## src/rtl/systolic_mac_ctrl.sv

```systemverilog
// rtl/systolic_mac_ctrl.sv - job sequencer for the weight-stationary MAC systolic array
//
// Ports:
//   clk, rst_n          clock, asynchronous active-low reset
//   start, keep_w,      job request (sampled in IDLE), reuse resident weights,
//   num_vec             vector count for the job
//   busy, done          job in flight, one-cycle completion pulse
//   w_rd_en, w_row      weight buffer read strobe and row address
//   w_data              weight row, valid one cycle after w_rd_en
//   x_rd_en, x_idx      feature buffer read strobe and vector index
//   x_data              feature vector, valid one cycle after x_rd_en
//   arr_control         array weight-load line (1 = load)
//   arr_weight          top-row weight_in bus
//   arr_data            left-column data_in bus, slice r feeds row r
//   res_valid           bit c: bottom acc_out of column c holds a result
module systolic_mac_ctrl #(
  parameter int bit_width = 8,
  parameter int depth     = 4,
  parameter int cols      = 4,
  parameter int acc_width = 2*bit_width+depth-1,
  parameter int VEC_W     = 8
) (
  input  logic                                       clk,
  input  logic                                       rst_n,
  input  logic                                       start,
  input  logic                                       keep_w,
  input  logic [VEC_W-1:0]                           num_vec,
  output logic                                       busy,
  output logic                                       done,
  output logic                                       w_rd_en,
  output logic [((depth > 1) ? $clog2(depth) : 1)-1:0] w_row,
  input  logic [cols*bit_width-1:0]                  w_data,
  output logic                                       x_rd_en,
  output logic [VEC_W-1:0]                           x_idx,
  input  logic [depth*bit_width-1:0]                 x_data,
  output logic                                       arr_control,
  output logic [cols*bit_width-1:0]                  arr_weight,
  output logic [depth*bit_width-1:0]                 arr_data,
  output logic [cols-1:0]                            res_valid
);

  localparam int ROW_W = (depth > 1) ? $clog2(depth) : 1;
  localparam int DR_W  = $clog2(depth + cols + 1);
  localparam int TOK_W = depth + cols;

  // The accumulator must at least hold one full product.
  if (acc_width < 2*bit_width) begin : g_acc_check
    $error("systolic_mac_ctrl: acc_width narrower than one product");
  end

  typedef enum logic [2:0] {
    IDLE,
    LOAD,
    STREAM,
    DRAIN,
    DONE
  } state_t;

  state_t            state;
  logic [VEC_W-1:0]  last_idx;
  logic [DR_W-1:0]   drain_cnt;

  // x_vld marks the cycle x_data carries a requested vector.
  logic              x_vld;
  logic [TOK_W-1:0]  tok;

  // ---------------------------------------------------------------------
  // Sequencer. Every strobe is registered here so the buffers see clean
  // flop outputs.
  // ---------------------------------------------------------------------
  always_ff @(posedge clk or negedge rst_n) begin
    if (!rst_n) begin
      state     <= IDLE;
      busy      <= 1'b0;
      done      <= 1'b0;
      w_rd_en   <= 1'b0;
      w_row     <= '0;
      x_rd_en   <= 1'b0;
      x_idx     <= '0;
      last_idx  <= '0;
      drain_cnt <= '0;
    end else begin
      done <= 1'b0;
      case (state)
        IDLE: begin
          if (start) begin
            busy     <= 1'b1;
            last_idx <= num_vec - 1'b1;
            if (num_vec == '0) begin
              // Empty job: no buffer reads, weights left untouched.
              state <= DONE;
              done  <= 1'b1;
            end else if (keep_w) begin
              state   <= STREAM;
              x_rd_en <= 1'b1;
              x_idx   <= '0;
            end else begin
              // Rows are read bottom-first so that after depth shifts
              // down the array each row holds its own weights.
              state   <= LOAD;
              w_rd_en <= 1'b1;
              w_row   <= ROW_W'(depth - 1);
            end
          end
        end

        LOAD: begin
          if (w_row == '0) begin
            // First feature read overlaps the last control cycle, so
            // vector 0 reaches the array just as control drops.
            state   <= STREAM;
            w_rd_en <= 1'b0;
            x_rd_en <= 1'b1;
            x_idx   <= '0;
          end else begin
            w_row <= w_row - 1'b1;
          end
        end

        STREAM: begin
          if (x_idx == last_idx) begin
            state     <= DRAIN;
            x_rd_en   <= 1'b0;
            x_idx     <= '0;
            // Covers the read latency, skew, array depth and column walk
            // of the last vector.
            drain_cnt <= DR_W'(depth + cols);
          end else begin
            x_idx <= x_idx + 1'b1;
          end
        end

        DRAIN: begin
          if (drain_cnt == '0) begin
            state <= DONE;
            done  <= 1'b1;
          end else begin
            drain_cnt <= drain_cnt - 1'b1;
          end
        end

        DONE: begin
          state <= IDLE;
          busy  <= 1'b0;
        end

        default: state <= IDLE;
      endcase
    end
  end

  // ---------------------------------------------------------------------
  // Control delay, data-valid flag and result token chain. Token bit k is
  // a vector's valid delayed k+1 cycles past its x_data cycle; the bottom
  // row of column c emits that vector depth+1+c cycles after x_data.
  // ---------------------------------------------------------------------
  always_ff @(posedge clk or negedge rst_n) begin
    if (!rst_n) begin
      arr_control <= 1'b0;
      x_vld       <= 1'b0;
      tok         <= '0;
    end else begin
      arr_control <= w_rd_en;
      x_vld       <= x_rd_en;
      tok         <= {tok[TOK_W-2:0], x_vld};
    end
  end

  assign res_valid  = tok[TOK_W-1 -: cols];
  assign arr_weight = arr_control ? w_data : '0;

  // ---------------------------------------------------------------------
  // Input skew. Row 0 passes straight through; row r goes through r
  // registers. Gating at the entry keeps non-vector slots at zero.
  // ---------------------------------------------------------------------
  assign arr_data[0 +: bit_width] = x_vld ? x_data[0 +: bit_width] : '0;

  for (genvar r = 1; r < depth; r++) begin : g_skew
    logic [bit_width-1:0] sk [r];

    always_ff @(posedge clk or negedge rst_n) begin
      if (!rst_n) begin
        for (int k = 0; k < r; k++) begin
          sk[k] <= '0;
        end
      end else begin
        sk[0] <= x_vld ? x_data[r*bit_width +: bit_width] : '0;
        for (int k = 1; k < r; k++) begin
          sk[k] <= sk[k-1];
        end
      end
    end

    assign arr_data[r*bit_width +: bit_width] = sk[r-1];
  end

endmodule

```

## config.mk

```make
export PLATFORM = ihp-sg13g2
export DESIGN_NAME = systolic_mac_ctrl
export DESIGN_NICKNAME = d
export VERILOG_FILES = /design/src/rtl/systolic_mac_ctrl.sv
export SDC_FILE = /design/constraint.sdc
export NUM_CORES = 1
export LEC_CHECK = 0
export BUFFER_PORTS_ARGS = -buffer_cell sg13g2_buf_4
export CELL_PAD_IN_SITES_DETAIL_PLACEMENT = 1
export CELL_PAD_IN_SITES_GLOBAL_PLACEMENT = 1
export CORE_ASPECT_RATIO = 0.6
export CORE_UTILIZATION = 35
export DETAILED_ROUTE_END_ITERATION = 10
export PLACE_DENSITY = 0.82
export SYNTH_ARGS = -nofsm -noshare
export SYNTH_HDL_FRONTEND = slang
export SYNTH_SLANG_ARGS = --single-unit
export TNS_END_PERCENT = 20
```

## constraint.sdc

```tcl
create_clock -name clk -period 0.87 [get_ports clk]
set_input_delay 0.2175 -clock clk [delete_from_list [all_inputs] [get_ports clk]]
set_output_delay 0.2175 -clock clk [all_outputs]
set_load 0.1 [all_outputs]
```

# [After elaboration in Yosys (flattened, before gate mapping)]
# Cells that the tools add are included.
[op_classes] muxes=43 n_reduce_logical=16 n_eq_ne=14 n_addsub=4
[ops] cell="$mux W8" n=9
[ops] cell="$mux W32" n=1
[ops] cell="$pmux W8 S3" n=1
[ops] cell="$ne A2 B2 Y1 const B" n=9
[ops] cell="$mux W3" n=5
[ops] cell="$reduce_and A5 Y1" n=3
[ops] cell="$mux W1" n=13
[ops] cell="$pmux W3 S4" n=1
[ops] cell="$mux W2" n=5
[ops] cell="$add A8 B1 Y8 const B" n=1
[ops] cell="$eq A8 B8 Y1" n=1
[ops] cell="$logic_not A8 Y1" n=1
[ops] cell="$mux W4" n=2
[ops] cell="$pmux W4 S2" n=1
[ops] cell="$sub A8 B1 Y8 const B" n=1
[ops] cell="$eq A3 B2 Y1 const B" n=2
[ops] cell="$pmux W1 S2" n=3
[ops] cell="$reduce_and A6 Y1" n=1
[ops] cell="$reduce_bool A2 Y1" n=3
[ops] cell="$logic_not A4 Y1" n=1
[ops] cell="$pmux W2 S2" n=1
[ops] cell="$reduce_and A2 Y1" n=2
[ops] cell="$reduce_and A4 Y1" n=1
[ops] cell="$sub A4 B1 Y4 const B" n=1
[ops] cell="8 further kinds" n=8
[word_totals] reg_bits=87 in_bits=76

# [Longest topological paths before layout]
# Gate-level depths: netlist of run 1.
[depth] ltp_word=4 mapped_depth=7

# [Worst setup path before layout of run 1]
# No wires, ideal clock.
[synth_path] kind="reg-to-reg" from="reg x_idx[0]" to="reg x_idx[7]" stages_incl_launch_ff=7 setup_time_ns=0.124 required_time_ns=0.746 arrival_ns=1.251 synth_period_minus_slack_ns=1.375 path_slack_ns=-0.505 cell_sequence="dfrbpq_1 and4_2 buf_2 and3_1 nand2_1 a21oi_1 o21ai_1"
[synth_via] elab_chain_len=3 word_cells_on_any_way=4
[synth_lines] element="start, declared" line_no="34" source="output logic [VEC_W-1:0] x_idx,"
[synth_lines] element="start signal, assigned" line_no="129" source="x_idx <= x_idx + 1'b1;"
[synth_lines] element="$add A8 B1 Y8 / $eq A8 B8 Y1 (equally long branches)" line_no="129, 121"
[synth_lines] element="$mux W8 *" line_no="121" source="if (x_idx == last_idx) begin"
[synth_lines] element="$pmux W8 S3 *" line_no="84" source="case (state)"
# Every way passes the cells marked *; elsewhere a longest branch is shown, timed or not.
# A chain may end at the register's enable or synchronous reset.

# [Worst setup path in the final report of run 1]
[layout_path] from="reg arr_control" to="out arr_weight[23]"
[layout_via] elab_chain_len=1
[layout_lines] element="start, declared" line_no="36" source="output logic arr_control,"
[layout_lines] element="start signal, assigned" line_no="163" source="arr_control <= w_rd_en;"
[layout_lines] element="$mux W32" line_no="170" source="assign arr_weight = arr_control ? w_data : '0;"
[layout_lines] element="end, declared" line_no="37" source="output logic [cols*bit_width-1:0] arr_weight,"
# No other way between the ends.

==> impl_metrics.tcl, run 1 <==
set metrics [dict create \
    timing.rr.start "last_idx[3]" \
    cts_tree "built" \
    crit_top_cell "buf_8" \
    clockBufferDepth 2 \
    use_metal4 0.00196 \
    synth_fp_nets 408 \
    die_width_microns 212 \
    postSynthCellCount 332 \
    synthTopCellsByArea "dfrbpq_1, and2_1, o21ai_1" \
    first_iter_violations 146 \
    n_tap_cell 0 \
    p_leak_nw 480 \
    metal3_usage 0.125 \
    port_buffers 158 \
    ctsHoldBuffers 0 \
    synthFlopType "dfrbpq_1" \
    rows 27 \
    critical_path.slowest_cell "dfrbpq_2" \
    synth-seq-cells 87 \
    drt_pass1_iterations 4 \
    peakVddDrop_mv 66.7 \
    route.layer.metal2.wl_mm 12.7 \
    crit_family "buffers and inverters" \
    rsz0062_at_grt "yes" \
    fp.dieH_microns 141 \
    hold_viol_final 0 \
    cp.required_ns 0.65 \
    slew_violations 0 \
    io_pins 159 \
    grt_max_degree 17 \
    power.density_mw_per_mm2 1780 \
    drive_gt1_frac 0.515 \
    hpwl_mm 14.5 \
    cap_violations 0 \
    ant_nets 0 \
    critPathCaptureType "primary output" \
    h-tree-depth 4 \
    yosysMostFrequentCell "dfrbpq_1" \
    grt_use_metal2 0.241 \
    r2r_end "x_idx[1]" \
    syn_area_per_cell_sq_um 19.9 \
    fin_skew_ns 0.0102 \
    wl_mm 20.5 \
    cp_max_fo 8 \
    yosysUniqueCellTypes 32 \
    coreArea_sq_mm 0.0181 \
    fin_setup_tns_ns -13.11 \
    via_per_inst 5.52 \
    synth_warnings 1 \
    grt_overflow 0 \
    worstMarginPinSlew_ns 0.201 \
    initial_utilization 0.366 \
    yosys.area.top_type "dfrbpq_1" \
    cts_root_buffer "buf_8" \
    synth.cell_area_sq_mm 0.00661 \
    yosys-top-cells-count "dfrbpq_1, and2_1, buf_1" \
    post-route-period-util 1.30 \
    synth.top_cell.area_share 0.644 \
    critical_path_class "reg -> out" \
    wl_per_cell_microns 34.5 \
    gp_congestion 0.538 \
    min_to "g_skew[3].sk[16]" \
    grt_pass1_vias 3650 \
    top_usage_layer "Metal2" \
    yosysSeqAreaShare 0.644 \
    final_nets 657 \
    clock-sinks 87 \
    max-slew-margin-rel 0.920 \
    r2r_slack_ns -0.26 \
    grt_pass1_wl_mm 29.1 \
    drc_errors 0 \
    hold_path.class "in -> reg" \
    drv_fanout 1 \
    max_stage_delay_ns 0.22 \
    globalRouteTotalUtil 0.0885 \
    cp_num_buf_inv 3 \
    hp-start "x_data[24]" \
    status "finished, violations left" \
    antenna_found_initial 0 \
    arrival_ns 0.91 \
    dieArea_sq_mm 0.0301 \
    post-route-util 0.655 \
    vias 3281 \
    worst_slack_ns -0.262 \
    violations "fanout limit, setup timing" \
    setup_viol 79 \
    r2r_cells 6 \
    cts_buffers 17 \
    crit_cells 4 \
    min_path_cells 2 \
    diodes 0 \
    clk_latency_ns 0.30 \
    startpoint_type "flop" \
    metal4_length_microns 263 \
    clkTransAtPathRegs_ns 0.03 \
    area_growth_pct 78.9 \
    metal3WireLength_mm 7.60 \
    crit_chain "buf_8 > buf_8 > and2_2 > buf_16" \
    fmax_mhz 884 \
    layout_min_cycle_time_ns 1.13 \
]
==> cell type report <==
cell class	count	area (sq um)
fillers	1021	6250
repair buffers	266	4510
flip-flops and latches	87	4320
multi-input cells	197	2090
clock buffers	23	793
inverters	12	70.8
clock inverters	9	49.0
==> worst reg2reg max path: stages, from the launching register on <==
cell and delay, ns:
dfrbpq_1 0.20, xor2_1 0.12, nor4_2 0.21, a21oi_2 0.15
buf_1 0.10, a21o_1 0.12, mux2_1 0.11
==> sequential cells by signal, indices dropped and copies added, names as in the netlist <==
| name | count |
|---|---|
| drain_cnt | 4 |
| last_idx | 8 |
| arr_data | 16 |
| done | 1 |
| g_skew.sk | 32 |
| busy | 1 |
| x_rd_en | 1 |
| tok | 8 |
| x_idx | 8 |
| arr_control | 1 |
| state | 3 |
| w_rd_en | 1 |
| w_row | 2 |
| x_vld | 1 |
==> placed cells by master, fill, tap and decap left out, drive strengths merged, types with 2 or more instances in the layout <==
cell    Yosys  layout
dfrbpq     87      87
a21oi      14      14
or2         2       2
or3         3       3
nand3       7       7
buf        36     289
xor2       12      12
nor3        9       9
inv        12      21
o21ai      26      26
mux2        2       2
xnor2       3       3
nand2      19      19
a221oi      2       2
nor2b       2       2
nor4        4       4
and3        2       2
nand3b      2       2
nand2b      7       7
a22oi       3       3
and2       67      67
nand4       2       2
nor2        6       6
==> repair_timing <==
action / in CTS / in global routing
setup buffers: 2 / 11
resized for setup: 118 / 54
endpoints found under the hold margin: 0 / 0
pin swaps: 15 / 20
setup endpoints to repair: 102 / 110
==> power by group <==
group / internal [mW] / switching [mW] / total, mW
clock: 2.86 / 1.32 / 4.18
sequential: 7.22 / 0.551 / 7.77
combinational: 3.80 / 5.27 / 9.07
==> metal layers <==
layer	up-vias	share of wire
Metal4	0	0.013
Metal5	-	0
Metal2	1581	0.62
Metal1	1658	-
Metal3	42	0.37
==> cells by family (layout without fill, tap and decap cells) <==
family,count (synthesis),count (layout),synth area share
buf+inv,48,310,0.0562
xor+xnor,15,15,0.0329
mux,2,2,0.00549
flops,87,87,0.644
simple gates,134,134,0.194
compound gates,46,46,0.0669
==> how the worst max path moves through the flow <==
stage / startpoint / to / slack (ns)
6_report: arr_control / arr_weight[23] / -0.26
5_1_grt: x_idx[3] / x_rd_en / -0.31
3_3_place_gp: state[0] / last_idx[2] / -0.18
2_1_floorplan: x_idx[0] / x_idx[7] / -0.24
4_1_cts: arr_control / arr_weight[23] / -0.26
3_5_place_dp: num_vec[4] / x_idx[6] / -0.27
==> stage by stage <==
stage               total power, mW  setup WS, ns  hold WS (ns)  cell area (sq um)  cells
finish                         21.0        -0.262        0.0751              11800    594
global placement               14.5        -0.178         0.184               9540    550
global route                   21.7        -0.311        0.0409              11800    594
CTS                            20.4        -0.260        0.0527              11300    584
detailed placement             14.8        -0.266         0.185               9540    550
floorplan                      12.5        -0.243         0.184               6790    332
Power figures use the tool's default switching activity.
==> run 2: changes to the inputs <==
BUFFER_PORTS_ARGS = default   (was -buffer_cell sg13g2_buf_4)
CORE_UTILIZATION = 43   (was 35)
DONT_BUFFER_PORTS = 1   (was default)
PLACE_DENSITY = 0.81   (was 0.82)
==> impl_metrics.tcl, run 2 (same netlist as run 1, synthesis figures left out) <==
set metrics [dict create \
    clock-sinks 87 \
    final_nets 559 \
    cap_violations 0 \
    drv_fanout 1 \
    arrival_ns 1.30 \
    crit_chain "xor2_1 > nor4_2 > buf_1 > and2_1 > and2_2 > o21ai_1" \
    critical_path_class "reg -> reg" \
    globalRouteTotalUtil 0.104 \
    max_stage_delay_ns 0.19 \
    p_sw_mw 7.35 \
    coreArea_sq_mm 0.0151 \
    h-tree-depth 4 \
    grt_max_degree 88 \
    cp_max_fo 4 \
    drt_pass1_iterations 4 \
    cp.required_ns 1.02 \
    status "finished, violations left" \
    stdcell_count 496 \
    clockBufferDepth 2 \
    crit_family "simple AND/OR/NAND/NOR gates" \
    violations "fanout limit, setup timing" \
    cts_tree "built" \
    sw_frac_of_total 0.345 \
    clkTransAtPathRegs_ns 0.03 \
    first_iter_violations 204 \
    place_inst 445 \
    grt_pass1_wl_mm 28.8 \
    die_width_microns 195 \
    cts_root_buffer "buf_8" \
    startpoint_type "flop" \
    critPathCaptureType "flop" \
    layout_min_cycle_time_ns 1.15 \
    ant_nets 0 \
    p_leak_nw 358 \
    antenna_found_initial 0 \
    slew_violations 0 \
    clk_latency_ns 0.29 \
    combPwrFrac 0.439 \
    cts_buffers 17 \
    largest_register "g_skew.sk" \
    fmax_mhz 869 \
    n_tap_cell 0 \
    fp.dieH_microns 131 \
    power.density_mw_per_mm2 1950 \
    port_buffers 0 \
    peakVddDrop_mv 18.8 \
    fillCellCount 747 \
    worstMarginPinSlew_ns 0.286 \
    p_int_mw 14.0 \
    largest_reg_flops 32 \
    worst_slack_ns -0.281 \
    via_per_inst 6.30 \
    critical_path.slowest_cell "dfrbpq_1" \
    vias 3123 \
    grt_overflow 0 \
    cp_num_buf_inv 1 \
    area_growth_pct 65.8 \
    layout_commonest_cell "dfrbpq_1" \
    hold_viol_final 0 \
    grt_pass1_vias 3211 \
    clkPwrFrac 0.198 \
    fin_skew_ns 0.00511 \
    max-slew-margin-rel 0.886 \
    gp_congestion 0.549 \
    diodes 0 \
    rows 25 \
    final_cell_mix "dfrbpq_1, buf_8, buf_16" \
    initial_utilization 0.438 \
    post-route-period-util 1.32 \
    wl_mm 21.2 \
    drive_gt1_frac 0.433 \
    setup_viol 76 \
    hold_path.class "in -> reg" \
    sequentialPowerShare 0.364 \
    io_pins 159 \
    wl_per_cell_microns 42.8 \
    rsz0062_at_grt "yes" \
    hpwl_mm 13.2 \
    post-route-util 0.726 \
    drc_errors 0 \
    dieArea_sq_mm 0.0256 \
]
==> run 2: per-stage QoR <==
| step | setup WS [ns] | cell area, sq um | hold slack [ns] | power [mW] | TNS [ns] |
|---|---|---|---|---|---|
| global placement | -0.142 | 9060 | 0.184 | 15.1 | -2.55 |
| detailed placement | -0.215 | 9060 | 0.185 | 15.3 | -3.77 |
| CTS | -0.260 | 10700 | 0.00211 | 20.6 | -12.63 |
| floorplan | -0.243 | 6790 | 0.184 | 12.5 | -8.94 |
| finish | -0.281 | 11000 | 0.0147 | 21.3 | -13.25 |
| global route | -0.343 | 11000 | -0.00121 | 21.9 | -17.43 |
==> run 2: per-layer routing <==
metal / up-vias / global-route usage / wire length, microns
Metal1: 1450 / - / -
Metal2: 1573 / 0.293 / 12500
Metal3: 100 / 0.141 / 7880
Metal4: 0 / 0 / 827
Metal5: - / 0 / 0
==> run 2: path summary, 6_finish.rpt <==
path	startpoint	endpoint	slack, ns	cells after the start
min in group asynchronous	rst_n	g_skew[1].sk[3]	0.03	0
max in group asynchronous	rst_n	g_skew[3].sk[20]	0.77	0
min reg2reg	tok[0]	tok[1]	0.19	0
min	x_data[18]	g_skew[2].sk[10]	0.01	1
max reg2reg	last_idx[6]	drain_cnt[0]	-0.28	6
max	last_idx[6]	drain_cnt[0]	-0.28	6
==> run 2: repair_timing <==
action / in CTS / in global routing
setup endpoints to repair: 99 / 111
pin swaps: 10 / 21
endpoints found under the hold margin: 9 / 2
setup buffers: 4 / 4
resized for setup: 84 / 42
hold buffers: 9 / 2
==> run 2: cell type report <==
class,instances,area (sq um),share of cell area
clock buffers,23,793,0.0723
multi-input cells,197,2110,0.192
repair buffers,168,3640,0.332
inverters,12,67.1,0.00612
flip-flops and latches,87,4310,0.393
clock inverters,9,49.0,0.00447
==> run 2: power by group through the flow <==
stage / clock [mW] / combinational, mW / sequential [mW]
global route: 4.40 / 9.68 / 7.84
finish: 4.22 / 9.35 / 7.76
floorplan: 0 / 4.04 / 8.45
detailed placement: 0 / 7.77 / 7.56
CTS: 4.22 / 8.73 / 7.64
global placement: 0 / 7.55 / 7.51
==> run 3: changes to the inputs <==
HOLD_SLACK_MARGIN = 0.1   (was default)
==> impl_metrics.tcl, run 3 (same netlist as run 1, synthesis figures left out) <==
set metrics [dict create \
    hold_viol_final 0 \
    place_area_sq_mm 0.00906 \
    final_nets 582 \
    fin_skew_ns 0.00820 \
    cp.required_ns 1.03 \
    area_growth_pct 72.8 \
    critical_path_class "reg -> reg" \
    drc_errors 0 \
    vias 3286 \
    design_area_sq_mm 0.0114 \
    globalRouteTotalUtil 0.110 \
    wl_mm 22.6 \
    max-slew-margin-rel 0.907 \
    io_pins 159 \
    ant_nets 0 \
    cap_violations 0 \
    final_cell_mix "dfrbpq_1, buf_8, buf_16" \
    coreArea_sq_mm 0.0151 \
    grt_pass1_vias 3378 \
    p_leak_nw 336 \
    cp_max_fo 4 \
    power_mw 21.6 \
    clockBufferDepth 2 \
    startpoint "x_idx[7]" \
    route.layer.metal2.wl_mm 13.3 \
    cts_tree "built" \
    hold-worst-slack_ns 0.0301 \
    worstMarginPinSlew_ns 0.234 \
    layout_min_cycle_time_ns 1.16 \
    n_tap_cell 0 \
    metal4_length_microns 768 \
    clk_latency_ns 0.30 \
    fp.dieH_microns 131 \
    grt_pass1_wl_mm 30.6 \
    gp_congestion 0.549 \
    drt_pass1_iterations 4 \
    r2r_slack_ns -0.29 \
    first_iter_violations 216 \
    antenna_found_initial 0 \
    h-tree-depth 4 \
    hold_path.class "in -> async" \
    r2r_cells 6 \
    wl_per_cell_microns 43.5 \
    setup_viol 76 \
    slew_violations 0 \
    port_buffers 0 \
    final-seq-area_sq_mm 0.00432 \
    peakVddDrop_mv 16.2 \
    cts_buffers 17 \
    cts_root_buffer "buf_8" \
    dieArea_sq_mm 0.0256 \
    via_per_inst 6.33 \
    die_width_microns 195 \
    largest_register "g_skew.sk" \
    rsz0062_at_grt "yes" \
    worst_slack_ns -0.287 \
    drive_gt1_frac 0.434 \
    fmax_mhz 864 \
    grt_max_degree 88 \
    r2r_end "x_rd_en" \
    timing.rr.start "x_idx[7]" \
    critPathCaptureType "flop" \
    initial_utilization 0.438 \
    power.density_mw_per_mm2 1890 \
    metal3WireLength_mm 8.45 \
    status "finished, violations left" \
    grt_overflow 0 \
    arrival_ns 1.31 \
    clkTransAtPathRegs_ns 0.03 \
    fillCellCount 721 \
    hpwl_mm 13.2 \
    multi_input_area_sq_mm 0.00212 \
    startpoint_type "flop" \
    post-route-period-util 1.33 \
    diodes 0 \
    largest_reg_flops 32 \
    rows 25 \
    drv_fanout 1 \
    ctsHoldBuffers 33 \
    clock-sinks 87 \
    violations "fanout limit, setup timing" \
]
-- run 3: cell types whose count changed in the layout (fill, tap and decap cells not counted), sizes merged --
cell / previous run / this run
buf: 180 / 181
dlygate4sd3: 11 / 33
-- run 3: worst max-delay path by stage --
| stage | end | slack (ns) | depth (start not counted) |
|---|---|---|---|
| 3_3_place_gp | done | -0.14 | 6 |
| 2_1_floorplan | x_idx[7] | -0.24 | 6 |
| 6_report | x_rd_en | -0.29 | 6 |
| 3_5_place_dp | drain_cnt[0] | -0.22 | 6 |
| 5_1_grt | x_rd_en | -0.34 | 6 |
| 4_1_cts | arr_weight[13] | -0.26 | 3 |
-- run 3: critical path: stages, from the launching register on --
cell      delay, ns
dfrbpq_2       0.21
xor2_1         0.12
nor4_2         0.20
a21oi_2        0.15
buf_2          0.13
o21ai_1        0.12
o21ai_1        0.10
-- run 3: timing repair --
action / CTS / global route
pin swaps: 10 / 21
setup buffers: 4 / 5
setup endpoints to repair: 99 / 111
gates resized for setup: 84 / 57
endpoints found under the hold margin: 64 / 31
gates cloned: 0 / 0
-- run 3: layout make-up --
cell class,count,area share
sequential,87,0.378
timing repair buffer,191,0.357
multi-input combinational,197,0.186
clock buffer,23,0.0694
inverter,12,0.00588
clock inverter,9,0.00429
-- run 3: where the power goes --
part / internal, mW / total [mW] / switching (mW)
Clock: 2.86 / 4.24 / 1.38
Sequential: 7.21 / 7.82 / 0.605
Combinational: 4.09 / 9.58 / 5.49
-- run 3: routing by layer --
layer	vias to the layer above	global-route usage	part of all wire
Metal1	1501	-	-
Metal2	1684	0.306	0.59
Metal3	97	0.153	0.37
Metal4	4	0.00316	0.034
Metal5	-	0	0.0010
-- run 3: stage by stage --
stage	setup slack (ns)	utilization	setup TNS, ns	std cells
2_1_floorplan	-0.243	-	-8.94	332
3_3_place_gp	-0.142	0.600	-2.55	445
3_5_place_dp	-0.215	0.600	-3.77	445
4_1_cts	-0.260	0.732	-12.63	514
5_1_grt	-0.336	0.756	-18.07	519
6_report	-0.287	0.756	-13.79	519
